## src/rtl/boot_image_loader.sv

```systemverilog
// Boot image loader: copies the UFM word stream into J1 program RAM and
// releases the CPU once the image is complete. Optional checksum: BOOT_CHECKSUM_EN.
module boot_image_loader #(
    parameter int AW         = 11,
    parameter int DW         = 16,
    parameter int EXP_WORDS  = 2048,
    parameter int SETTLE_CYC = 16
) (
    input  logic          clk,
    input  logic          resetn,
    input  logic [DW-1:0] ld_data,
    input  logic [AW-1:0] ld_adr,
    input  logic          ld_wr,
    input  logic          ld_done,
    output logic          ram_we,
    output logic [AW-1:0] ram_adr,
    output logic [DW-1:0] ram_wdata,
    output logic          cpu_rstn,
    output logic          boot_ok,
    output logic          boot_err,
    output logic [AW:0]   word_cnt
);

    typedef enum logic [2:0] {
        LOAD,
        SETTLE,
        CHECK,
        RUN,
        FAIL
    } state_t;

    localparam logic [7:0] SETTLE_LAST = 8'(SETTLE_CYC - 1);
    localparam logic [AW:0] EXP_CNT    = (AW + 1)'(EXP_WORDS);
    localparam logic [AW:0] CNT_MAX    = {1'b1, {AW{1'b0}}};

    state_t        state;
    state_t        state_n;
    logic          wr_r1;
    logic          wr_r2;
    logic          done_r1;
    logic [AW-1:0] adr_r1;
    logic [DW-1:0] data_r1;
    logic [7:0]    settle_cnt;
    logic          wr_pulse;
    logic          accept;
    logic          sum_ok;
    logic          image_ok;

    // Upstream decode can glitch, so every input is retimed before use.
    always_ff @(posedge clk or negedge resetn) begin
        if (!resetn) begin
            wr_r1   <= 1'b0;
            wr_r2   <= 1'b0;
            done_r1 <= 1'b0;
            adr_r1  <= '0;
            data_r1 <= '0;
        end else begin
            wr_r1   <= ld_wr;
            wr_r2   <= wr_r1;
            done_r1 <= ld_done;
            adr_r1  <= ld_adr;
            data_r1 <= ld_data;
        end
    end

    assign wr_pulse = wr_r1 & ~wr_r2;
    assign accept   = wr_pulse && (state == LOAD);

    always_ff @(posedge clk or negedge resetn) begin
        if (!resetn) begin
            ram_we    <= 1'b0;
            ram_adr   <= '0;
            ram_wdata <= '0;
            word_cnt  <= '0;
        end else begin
            ram_we <= accept;
            if (accept) begin
                ram_adr   <= adr_r1;
                ram_wdata <= data_r1;
                if (word_cnt != CNT_MAX) begin
                    word_cnt <= word_cnt + (AW + 1)'(1);
                end
            end
        end
    end

`ifdef BOOT_CHECKSUM_EN
    logic [DW-1:0] csum;

    // The image ends with a complement word, so a good image sums to zero.
    always_ff @(posedge clk or negedge resetn) begin
        if (!resetn) begin
            csum <= '0;
        end else if (accept) begin
            csum <= csum + data_r1;
        end
    end

    assign sum_ok = (csum == '0);
`else
    assign sum_ok = 1'b1;
`endif

    assign image_ok = (word_cnt == EXP_CNT) && sum_ok;

    always_ff @(posedge clk or negedge resetn) begin
        if (!resetn) begin
            settle_cnt <= '0;
        end else if (state == SETTLE) begin
            settle_cnt <= settle_cnt + 8'd1;
        end else begin
            settle_cnt <= '0;
        end
    end

    always_ff @(posedge clk or negedge resetn) begin
        if (!resetn) begin
            state <= LOAD;
        end else begin
            state <= state_n;
        end
    end

    always_comb begin
        state_n = state;
        unique case (state)
            LOAD: begin
                if (done_r1) begin
                    state_n = SETTLE;
                end
            end
            SETTLE: begin
                if (settle_cnt == SETTLE_LAST) begin
                    state_n = CHECK;
                end
            end
            CHECK: begin
                state_n = image_ok ? RUN : FAIL;
            end
            RUN:     state_n = RUN;
            FAIL:    state_n = FAIL;
            default: state_n = LOAD;
        endcase
    end

    // Terminal states drive the CPU-facing flags one cycle later.
    always_ff @(posedge clk or negedge resetn) begin
        if (!resetn) begin
            cpu_rstn <= 1'b0;
            boot_ok  <= 1'b0;
            boot_err <= 1'b0;
        end else begin
            cpu_rstn <= (state == RUN);
            boot_ok  <= (state == RUN);
            boot_err <= (state == FAIL);
        end
    end

endmodule

```

## config.mk

```make
export PLATFORM = ihp-sg13g2
export DESIGN_NAME = boot_image_loader
export DESIGN_NICKNAME = d
export VERILOG_FILES = /design/src/rtl/boot_image_loader.sv
export SDC_FILE = /design/constraint.sdc
export NUM_CORES = 1
export LEC_CHECK = 0
export BUFFER_PORTS_ARGS = -buffer_cell sg13g2_buf_1
export CAP_MARGIN = 20
export CORE_UTILIZATION = 30
export CTS_BUF_LIST = sg13g2_buf_8
export DETAILED_ROUTE_END_ITERATION = 16
export PLACE_DENSITY_LB_ADDON = 0.3
export SLEW_MARGIN = 20
export SYNTH_ARGS = -nofsm -noshare
export SYNTH_HDL_FRONTEND = slang
export SYNTH_SLANG_ARGS = --single-unit
```

## constraint.sdc

```tcl
create_clock -name clk -period 1.25 [get_ports clk]
set_clock_uncertainty 0.15 [all_clocks]
set_input_delay 0.125 -clock clk [delete_from_list [all_inputs] [get_ports clk]]
set_output_delay 0.125 -clock clk [all_outputs]
set_load 0.05 [all_outputs]
```

Word-level counts from Yosys, hierarchy flattened:

Index checks and enable logic that the tools add are counted.
Widths: inputs -> output; s select.

* flip-flop bits (word level): 83
* logic and storage cells: 35

* multiplexer cells: 5
* $add $sub $neg: 2
* bitwise gates (word level): 2
* reduce and logical (&&, ||, !) cells: 4
* eq/ne operators: 9

Operators with widths (number)
* $pmux 3 s5: 1
* $add 12x1->12 const B: 1
* $eq 12x12->1 const B: 1
* $ne 12x12->1 const B: 1
* $mux 3: 3
* $add 8x1->8 const B: 1
* $eq 8x4->1 const B: 1
* $mux 8: 1
* $eq 3x2->1 const B: 2
* $reduce_and 2->1: 2
* $eq 3x1->1 const B: 1
* $eq 3x3->1 const B: 1
* $logic_not 3->1: 1
* $ne 2x1->1 const B: 1
* $ne 2x2->1 const B: 1
* $and 1x1->1: 1
* $logic_and 1x1->1: 1
* $not 1->1: 1

Depth between registers and ports, before layout:

Gate-level depths: netlist of run 1.

* depth after elaboration: 4
* mapped depth: 6
* mapped depth without buffers: 4

Least setup slack after synthesis of run 1:

No wires, ideal clock.

* path type: register -> register
* start: register word_cnt[0]
* end: register word_cnt[7]
* arrival time: 0.965 ns
* library setup time: 0.130 ns
* data required time: 0.970 ns
* cell stages (with the launch flop): 6
* setup slack: 0.005 ns
* path through: dfrbpq_1 and2_1 and4_1 buf_8 nand4_1 xnor2_1

* longest elaborated chain between the ends: 2
* elaborated cells on any way between the ends: 3
* those cells by class: add/sub: 1; eq/ne: 1; reduce/logical: 1

RTL lines
* from (decl): RTL line 21 `output logic [AW:0] word_cnt`
* from (signal assigned): RTL line 81 `word_cnt <= word_cnt + (AW + 1)'(1);`
* parallel branches: the longest is 2 deep, another holds $add 12x1->12

Several ways; the timed one is not identified.
A chain may end at the register's enable or synchronous reset.

Worst setup path in the final report of run 1:

* start: register wr_r2
* end: register word_cnt[6]

* longest elaborated chain between the ends: 4

RTL lines
* from (decl): RTL line 39 `logic wr_r2;`
* from (signal assigned): RTL line 59 `wr_r2 <= wr_r1;`
* $not 1->1: RTL line 66 `assign wr_pulse = wr_r1 & ~wr_r2;`
* $and 1x1->1: RTL line 66
* $logic_and 1x1->1: RTL line 67 `assign accept = wr_pulse && (state == LOAD);`
* $reduce_and 2->1 (no source line)

No other way between the ends.

==> results of run 1 <==
[routing by layer]
layer	routed length, µm	vias up	GRT usage [%]
Metal1	-	1040	-
Metal2	5190	794	11.6
Metal3	3760	2	7.10
Metal4	20	0	0
Metal5	0	-	0
[registers in the layout (all words and copies together) (netlist names)]
register / cells
word_cnt: 12
adr_r1: 11
wr_r1: 1
boot_err: 1
ram_wdata: 16
data_r1: 16
ram_adr: 11
ram_we: 1
done_r1: 1
state: 3
settle_cnt: 8
wr_r2: 1
boot_ok: 1
[area by class of cell]
| cell class | count | share of cell area (%) |
|---|---|---|
| sequential | 83 | 56.2 |
| timing repair buffer | 139 | 19.7 |
| multi-input combinational | 97 | 17.3 |
| clock buffer | 17 | 5.54 |
| clock inverter | 13 | 0.978 |
| inverter | 4 | 0.301 |
[cells in the final DEF (no fill, tap or decap), drive strengths merged]
| master | n |
|---|---|
| nand3 | 11 |
| nand2 | 5 |
| or2 | 1 |
| nand4 | 4 |
| nor2b | 1 |
| buf | 127 |
| o21ai | 1 |
| and3 | 1 |
| a21oi | 2 |
| and4 | 3 |
| xor2 | 6 |
| mux2 | 27 |
| dlygate4sd3 | 29 |
| a221oi | 1 |
| nor2 | 12 |
| nor4 | 4 |
| nor3 | 2 |
| dfrbpq | 83 |
| and2 | 3 |
| a21o | 1 |
| xnor2 | 12 |
| inv | 17 |
[critical path, stage by stage, from the launching register on]
cell      delay [ps]
dfrbpq_2         180
nor4_2           170
and4_1           220
buf_8            100
buf_1             60
nand3_1           80
xnor2_1          100
[final timing paths]
path,from,end,slack [ps],cells after the start
setup / recovery,wr_r2$_DFF_PN0_,word_cnt[6]$_DFFE_PN0P_,50,6
hold / removal,resetn,adr_r1[3]$_DFF_PN0_,60,1
setup reg to reg,wr_r2$_DFF_PN0_,word_cnt[6]$_DFFE_PN0P_,50,6
hold reg to reg,wr_r1$_DFF_PN0_,wr_r2$_DFF_PN0_,80,0
max in group asynchronous,resetn,ram_adr[8]$_DFFE_PN0P_,550,3
min in group clk,wr_r1$_DFF_PN0_,wr_r2$_DFF_PN0_,80,0
[where the power goes]
group          internal [mW]  switching (mW)
clock                   1.02           0.691
sequential              4.40           0.216
combinational          0.563            1.17
[per-stage QoR]
step	TNS (ps)	utilization, %	setup slack (ps)	hold slack [ps]
after detailed placement	0	35.1	14.1	59.0
final	0	40.7	54.9	64.2
after global placement	0	35.1	72.2	59.8
after CTS	0	40.4	20.7	78.9
after floorplan	0	-	4.97	7.23
after global routing	-109	40.7	-52.7	83.1
[what timing repair did]
action,4_1_cts,5_1_grt
gates cloned,0,0
resized for setup,1,2
setup buffers,0,5
setup endpoints to repair,1,19
endpoints found under the hold margin,29,0
hold buffers,29,0
pin swaps,0,4
[cells by family (layout without fill, tap and decap cells)]
kind of cell	after synthesis	count (layout)
AND/OR/NAND/NOR	47	47
buffers and inverters	11	173
XOR/XNOR	18	18
flip-flops	83	83
multiplexers	27	27
AO/OA/AOI/OAI	5	5
==> results.yml, run 1 <==
floorplanning:
  core_mm2: 0.0178
  die_area_mm2: 0.0288
  boundaryPins: 74
  start_util_pct: 30.7
  fp.dieW_um: 170
  rows: 35
  well_tap_count: 0
  fp.dieH_um: 170
logic_synthesis:
  synth_cell_types: 24
  synth.most_common_cell: "dfrbpq_1"
  synth_compound_area_share_pct: 0.998
  muxShareOfSynthArea_pct: 8.98
  synth_xor_area_share_pct: 4.79
  synth_area_per_cell_um2: 28.6
  synthTopCellsByArea: "dfrbpq_1 (75%), mux2_1 (9.0%), xnor2_1 (3.2%)"
  synth_seq_cells: 83
  synth_common_cells: "dfrbpq_1 (83), mux2_1 (27), nor2_1 (12), xnor2_1 (12), nand3_1 (11)"
  synth_nets: 222
  synth_cells: 191
  ys_seq_area_share_pct: 74.6
  synth_comb_area_leader: "multiplexers"
  ys.flop_type: "dfrbpq_1"
  synth_top_area_share_pct: 74.6
  syn_area_mm2: 0.00545
  ys.warnings.count: 1
  yosys.area_share.simple_pct: 8.12
  synth_top_area_cell: "dfrbpq_1"
hold_path:
  hold_class: "input pin to async pin"
clock_tree:
  cts.reportedPaths.clkPinSlew_ps: 30
  htree_levels: 4
  clockBufferDepth: 2
  cts_tree: "built"
  cts_buffers: 17
  insertion_delay_ps: 230
  cts_root_buf: "buf_8"
  cts_num_sinks: 83
global_routing:
  grt_pass1_wl_um: 14400
  antenna_found_initial: 0
  track_usage_pct: 4.55
  grt_max_degree: 17
  first_global_vias: 2131
  grt_overflow_total: 0
detailed_routing:
  vias: 1836
  firstDrtPassIters: 4
  post_drt_via_cell_ratio: 5.20
  wire_per_inst_um: 25.4
  first_iter_violations: 82
  wl_um: 8970
  drc: 0
  drt.antenna.violating_nets: 0
timing:
  period_minus_slack_ps: 1200
  setup_viol: 0
  drv_fanout: 1
  worst_pin_slew_ps: 239
  max_slew_margin_pct: 90.5
  final_hold_viol_count: 0
  grt_setup_unrepaired: "yes"
  period_share_pct: 95.6
  fmax_mhz: 837
  finalMaxSlewViolations: 0
pwr:
  total_power_mw: 8.06
  p_leak_nw: 713
  power_density_mw_per_mm2: 1110
  peakVddDrop_v: 0.00853
place:
  io_buffers: 73
  place_area_mm2: 0.00624
  hpwl_um: 6700
  place.gp.congestion: 0.465
  placed_cells: 289
status:
  violations: "fanout limit"
  outcome: "finished, violations left"
setup_path:
  critPathArrivalTime_ps: 1150
  critical_path_class: "flop to flop"
  critPathCaptureType: "flop"
  startpoint_type: "flop"
  cp_max_fo: 8
  cp.required_ps: 1200
finish:
  nets: 373
  fillers: 1055
  area_growth_pct: 32.7
  layout-drive-gt1-share_pct: 10.2
  design_area_mm2: 0.00724
  multiInputGateArea_mm2: 0.00125
  ff_latch_area_mm2: 0.00407
  diodes: 0
  stdcell_count: 353
run:
  cap_violations: 0
No activity file was read; power rests on OpenSTA's default activity.
==> run 2, diff against run 1 <==
clock period = 1.2 ns   (was 1.25 ns; I/O delays follow)
==> run 2 against run 1 <==
Compared with the run above:
- wire length down 0.71%
- non-clock buffer count unchanged
- via count grew 1.0%
- global-route usage about the same
- largest cell class unchanged
- largest power group unchanged
- the flow still finishes with violations (fanout limit)
==> results.yml, run 2 (same netlist as run 1, synthesis figures left out) <==
detailed_routing:
  firstDrtPassIters: 4
  post_drt_via_cell_ratio: 5.23
  wl_um: 8910
  drc: 0
  wire_per_inst_um: 25.1
  vias: 1855
  drt.antenna.violating_nets: 0
  first_iter_violations: 110
timing:
  grt_setup_unrepaired: "yes"
  drv_fanout: 1
  period_minus_slack_ps: 1150
  worst_pin_slew_ps: 244
  period_share_pct: 95.5
  max_slew_margin_pct: 90.3
  fmax_mhz: 873
  worst_slack_ps: 54.1
  finalMaxSlewViolations: 0
  setup_viol: 0
  hold_slack_ps: 56.5
  final_hold_viol_count: 0
floorplanning:
  start_util_pct: 30.7
  fp.dieH_um: 170
  rows: 35
  core_mm2: 0.0178
  fp.dieW_um: 170
  well_tap_count: 0
  die_area_mm2: 0.0288
  boundaryPins: 74
global_routing:
  antenna_found_initial: 0
  grt_pass1_wl_um: 14000
  first_global_vias: 2022
  track_usage_pct: 4.50
  grt_max_degree: 17
  grt_overflow_total: 0
clock_tree:
  cts.reportedPaths.clkPinSlew_ps: 30
  cts_root_buf: "buf_8"
  htree_levels: 4
  insertion_delay_ps: 220
  cts_tree: "built"
  clockBufferDepth: 2
  cts_buffers: 17
  cts_num_sinks: 83
setup_path:
  critical_path_class: "flop to flop"
  ff2ff_path_depth: 5
  critPathArrivalTime_ps: 1100
  startpoint_type: "flop"
  cp.required_ps: 1160
  critPathCaptureType: "flop"
  cp_max_fo: 8
finish:
  final_cell_mix: "buf_1 (98), dfrbpq_1 (77), dlygate4sd3_1 (29), mux2_1 (27), buf_8 (24)"
  diodes: 0
  area_growth_pct: 32.7
  reg_top3: "data_r1: 16 flops, ram_wdata: 16 flops, word_cnt: 12 flops"
  nets: 373
  mostFrequentLayoutCell: "buf_1"
  layout-drive-gt1-share_pct: 10.4
  final_util_pct: 40.7
pwr:
  total_power_mw: 8.39
  p_clk_share_pct: 21.3
  p_switching_mw: 2.15
  switching_share_pct: 25.6
  peakVddDrop_v: 0.00557
  p_seq_share_pct: 57.3
  p_leak_nw: 710
  intPower_mw: 6.24
  p_comb_share_pct: 21.5
  power_density_mw_per_mm2: 1160
place:
  io_buffers: 73
  hpwl_um: 6590
  place_ws_ps: 36.9
  place.gp.congestion: 0.476
hold_path:
  hold_class: "input pin to async pin"
status:
  violations: "fanout limit"
  outcome: "finished, violations left"
run:
  cap_violations: 0
==> run 2: area by class of cell <==
| type | instances | area [µm²] |
|---|---|---|
| Fill cell | 1066 | 10500 |
| Sequential cell | 83 | 4080 |
| Timing Repair Buffer | 139 | 1410 |
| Multi-Input combinational cell | 97 | 1250 |
| Clock buffer | 17 | 401 |
| Clock inverter | 15 | 81.6 |
| Inverter | 4 | 21.8 |
==> run 2: power by group through the flow <==
stage                     sequential (mW)  combinational (mW)  clock [mW]
after floorplan                      5.63               0.476           0
after global placement               4.85                1.76           0
after detailed placement             4.85                1.78           0
after CTS                            4.82                1.84        1.84
after global routing                 4.87                1.93        1.96
final                                4.81                1.80        1.78
==> run 2: per-stage QoR <==
step	cell area, µm²	cells	setup TNS (ps)
floorplan	5460	191	0
global placement	6260	292	0
detailed placement	6260	292	0
CTS	7210	353	0
global route	7240	355	-10.8
finish	7240	355	0
==> run 2: final timing paths <==
check	from	end	slack (ps)
setup / recovery	state[1]$_DFFE_PN0P_	word_cnt[7]$_DFFE_PN0P_	50
hold / removal	resetn	settle_cnt[0]$_DFF_PN0_	60
max in group asynchronous	resetn	data_r1[15]$_DFF_PN0_	550
setup reg to reg	state[1]$_DFFE_PN0P_	word_cnt[7]$_DFFE_PN0P_	50
hold reg to reg	wr_r1$_DFF_PN0_	wr_r2$_DFF_PN0_	80
min in group clk	wr_r1$_DFF_PN0_	wr_r2$_DFF_PN0_	80
==> run 2: repair_timing <==
| action | CTS | global route |
|---|---|---|
| resized for setup | 0 | 0 |
| setup endpoints to repair | 0 | 7 |
| setup buffers | 0 | 2 |
| hold endpoints to repair | 29 | 0 |
| hold buffers | 29 | 0 |
==> run 2: routing by layer <==
metal,track usage (%),vias to the layer above,wire length [µm]
Metal5,0,-,0
Metal4,0,0,18
Metal3,7.13,6,3850
Metal2,11.3,809,5040
Metal1,-,1040,-
==> run 2: worst max-delay path: stages, from the launching register on <==
cell and delay [ps]:
dfrbpq_1 180, nor4_2 160, and4_1 200, buf_8 100, nand4_1 130, xnor2_1 110
==> run 3, diff against run 2 <==
--- a/constraint.sdc
+++ b/constraint.sdc
@@ -3,3 +3,3 @@
 set_input_delay 0.12 -clock clk [delete_from_list [all_inputs] [get_ports clk]]
 set_output_delay 0.12 -clock clk [all_outputs]
-set_load 0.05 [all_outputs]
+set_load 0.01 [all_outputs]
==> run 3 against run 2 <==
Compared with the run above:
- sequential share of layout area decreased by 0.43 points
- hold slack improved by 25 ps
- non-clock buffer count increased by 1
- fmax shrank 0.75%
- combinational power decreased by 39%
- register-to-register slack about the same
- the run still ends with fanout limit unresolved
- sequential power barely moved
- setup slack worse by 8.6 ps
- clock power hardly changed
- critical endpoint unchanged
- cell count down 0.28%
- die area did not move
==> results.yml, run 3 (same netlist as run 1, synthesis figures left out) <==
global_routing:
  grt_overflow_total: 0
  grt_pass1_wl_um: 14100
  antenna_found_initial: 0
  track_usage_pct: 4.45
  grt_max_degree: 17
  first_global_vias: 2057
detailed_routing:
  wire_per_inst_um: 24.8
  drc: 0
  post_drt_via_cell_ratio: 5.19
  wl_um: 8780
  firstDrtPassIters: 3
  drt.antenna.violating_nets: 0
  vias: 1839
  first_iter_violations: 84
place:
  placed_cells: 292
  io_buffers: 73
  place.gp.congestion: 0.465
  place_ws_ps: 19.5
  hpwl_um: 6560
clock_tree:
  htree_levels: 4
  cts_root_buf: "buf_8"
  clockBufferDepth: 2
  cts_buffers: 17
  cts.reportedPaths.clkPinSlew_ps: 30
  insertion_delay_ps: 220
  cts_num_sinks: 83
  cts_tree: "built"
  postCtsResizedCells: 0
finish:
  nets: 374
  diodes: 0
  layout-drive-gt1-share_pct: 10.5
  reg_top3: "data_r1: 16 flops, ram_wdata: 16 flops, word_cnt: 12 flops"
  final_cell_mix: "buf_1 (93), dfrbpq_1 (83), dlygate4sd3_1 (29), mux2_1 (27), buf_8 (26)"
  mostFrequentLayoutCell: "buf_1"
  stdcell_count: 354
  area_growth_pct: 33.3
timing:
  drv_fanout: 1
  grt_setup_unrepaired: "yes"
  period_minus_slack_ps: 1150
  finalMaxSlewViolations: 0
  fmax_mhz: 866
  worst_pin_slew_ps: 268
  setup_viol: 0
  period_share_pct: 96.2
  max_slew_margin_pct: 89.3
  final_hold_viol_count: 0
  worst_slack_ps: 45.5
setup_path:
  crit_slowest_cell: "and4_1"
  reg2reg_from: "state[0]$_DFFE_PN0P_"
  critPathMaxStageDelay_ps: 200
  critical_path_class: "flop to flop"
  crit_start: "state[0]$_DFFE_PN0P_"
  startpoint_type: "flop"
  cp_max_fo: 8
  critPathArrivalTime_ps: 1110
  cp.required_ps: 1160
  cp_cell_sequence: "nor4_2, and4_1, buf_8, nand4_1, xnor2_1"
  critPathCaptureType: "flop"
floorplanning:
  fp.dieW_um: 170
  well_tap_count: 0
  start_util_pct: 30.7
  boundaryPins: 74
  fp.dieH_um: 170
  rows: 35
  die_area_mm2: 0.0288
  core_mm2: 0.0178
status:
  outcome: "finished, violations left"
  violations: "fanout limit"
hold_path:
  hold_start: "wr_r1$_DFF_PN0_"
  hold_class: "flop to flop"
pwr:
  peakVddDrop_v: 0.00676
  p_leak_nw: 708
  power_density_mw_per_mm2: 1050
run:
  cap_violations: 0
run 3: changes by cell type in the layout (fill, tap and decap cells not counted), sizes merged:
cell,before,now
inv,19,17
buf,127,128
run 3: layout make-up:
type                    instances  area (µm²)
repair buffers                140        1460
clock inverters                13        70.8
fillers                      1049       10500
flip-flops and latches         83        4070
clock buffers                  17         401
multi-input cells              97        1250
inverters                       4        21.8
run 3: critical path: cells and delay by family, from the launching register on:
family | cells | cell delay, ps
and+or+nand+nor | 3 | 490
DFF | 1 | 180
buffers and inverters | 1 | 100
xor gates and xnor gates | 1 | 120
run 3: worst paths after layout:
check	end	slack (ps)	cells after the start
setup reg to reg	word_cnt[7]$_DFFE_PN0P_	50	5
max in group asynchronous	settle_cnt[6]$_DFF_PN0_	470	2
setup / recovery	word_cnt[7]$_DFFE_PN0P_	50	5
hold reg to reg	wr_r2$_DFF_PN0_	80	0
min in group asynchronous	adr_r1[1]$_DFF_PN0_	150	1
hold / removal	wr_r2$_DFF_PN0_	80	0
run 3: where the power goes:
group          internal (mW)  switching, mW
Clock                   1.06          0.706
Combinational          0.595          0.496
Sequential              4.58          0.220
run 3: routing by layer:
metal   part of all wire [%]  routed length [µm]  up-vias  global-route usage [%]
Metal5                     0                   0        -                       0
Metal4                     0                   0        0                       0
Metal3                    42                3670        0                    6.89
Metal2                    58                5110      803                    11.4
Metal1                     -                   -     1036                       -
run 3: repair_timing:
| action | in CTS | in global routing |
|---|---|---|
| endpoints found under the setup margin | 0 | 20 |
| setup buffers | 0 | 3 |
| hold endpoints to repair | 29 | 0 |
| hold buffers | 29 | 0 |
run 3: through the flow:
stage          TNS [ps]  power, mW  cell area [µm²]  util [%]  hold slack, ps
3_3_place_gp          0       5.89             6300      35.4            54.6
3_5_place_dp          0       5.90             6300      35.4            53.8
6_report              0       7.66             7270      40.9            81.2
2_1_floorplan         0       5.38             5450         -            2.23
5_1_grt           -87.2       8.01             7270      40.9            93.3
4_1_cts               0       7.76             7240      40.7            84.8
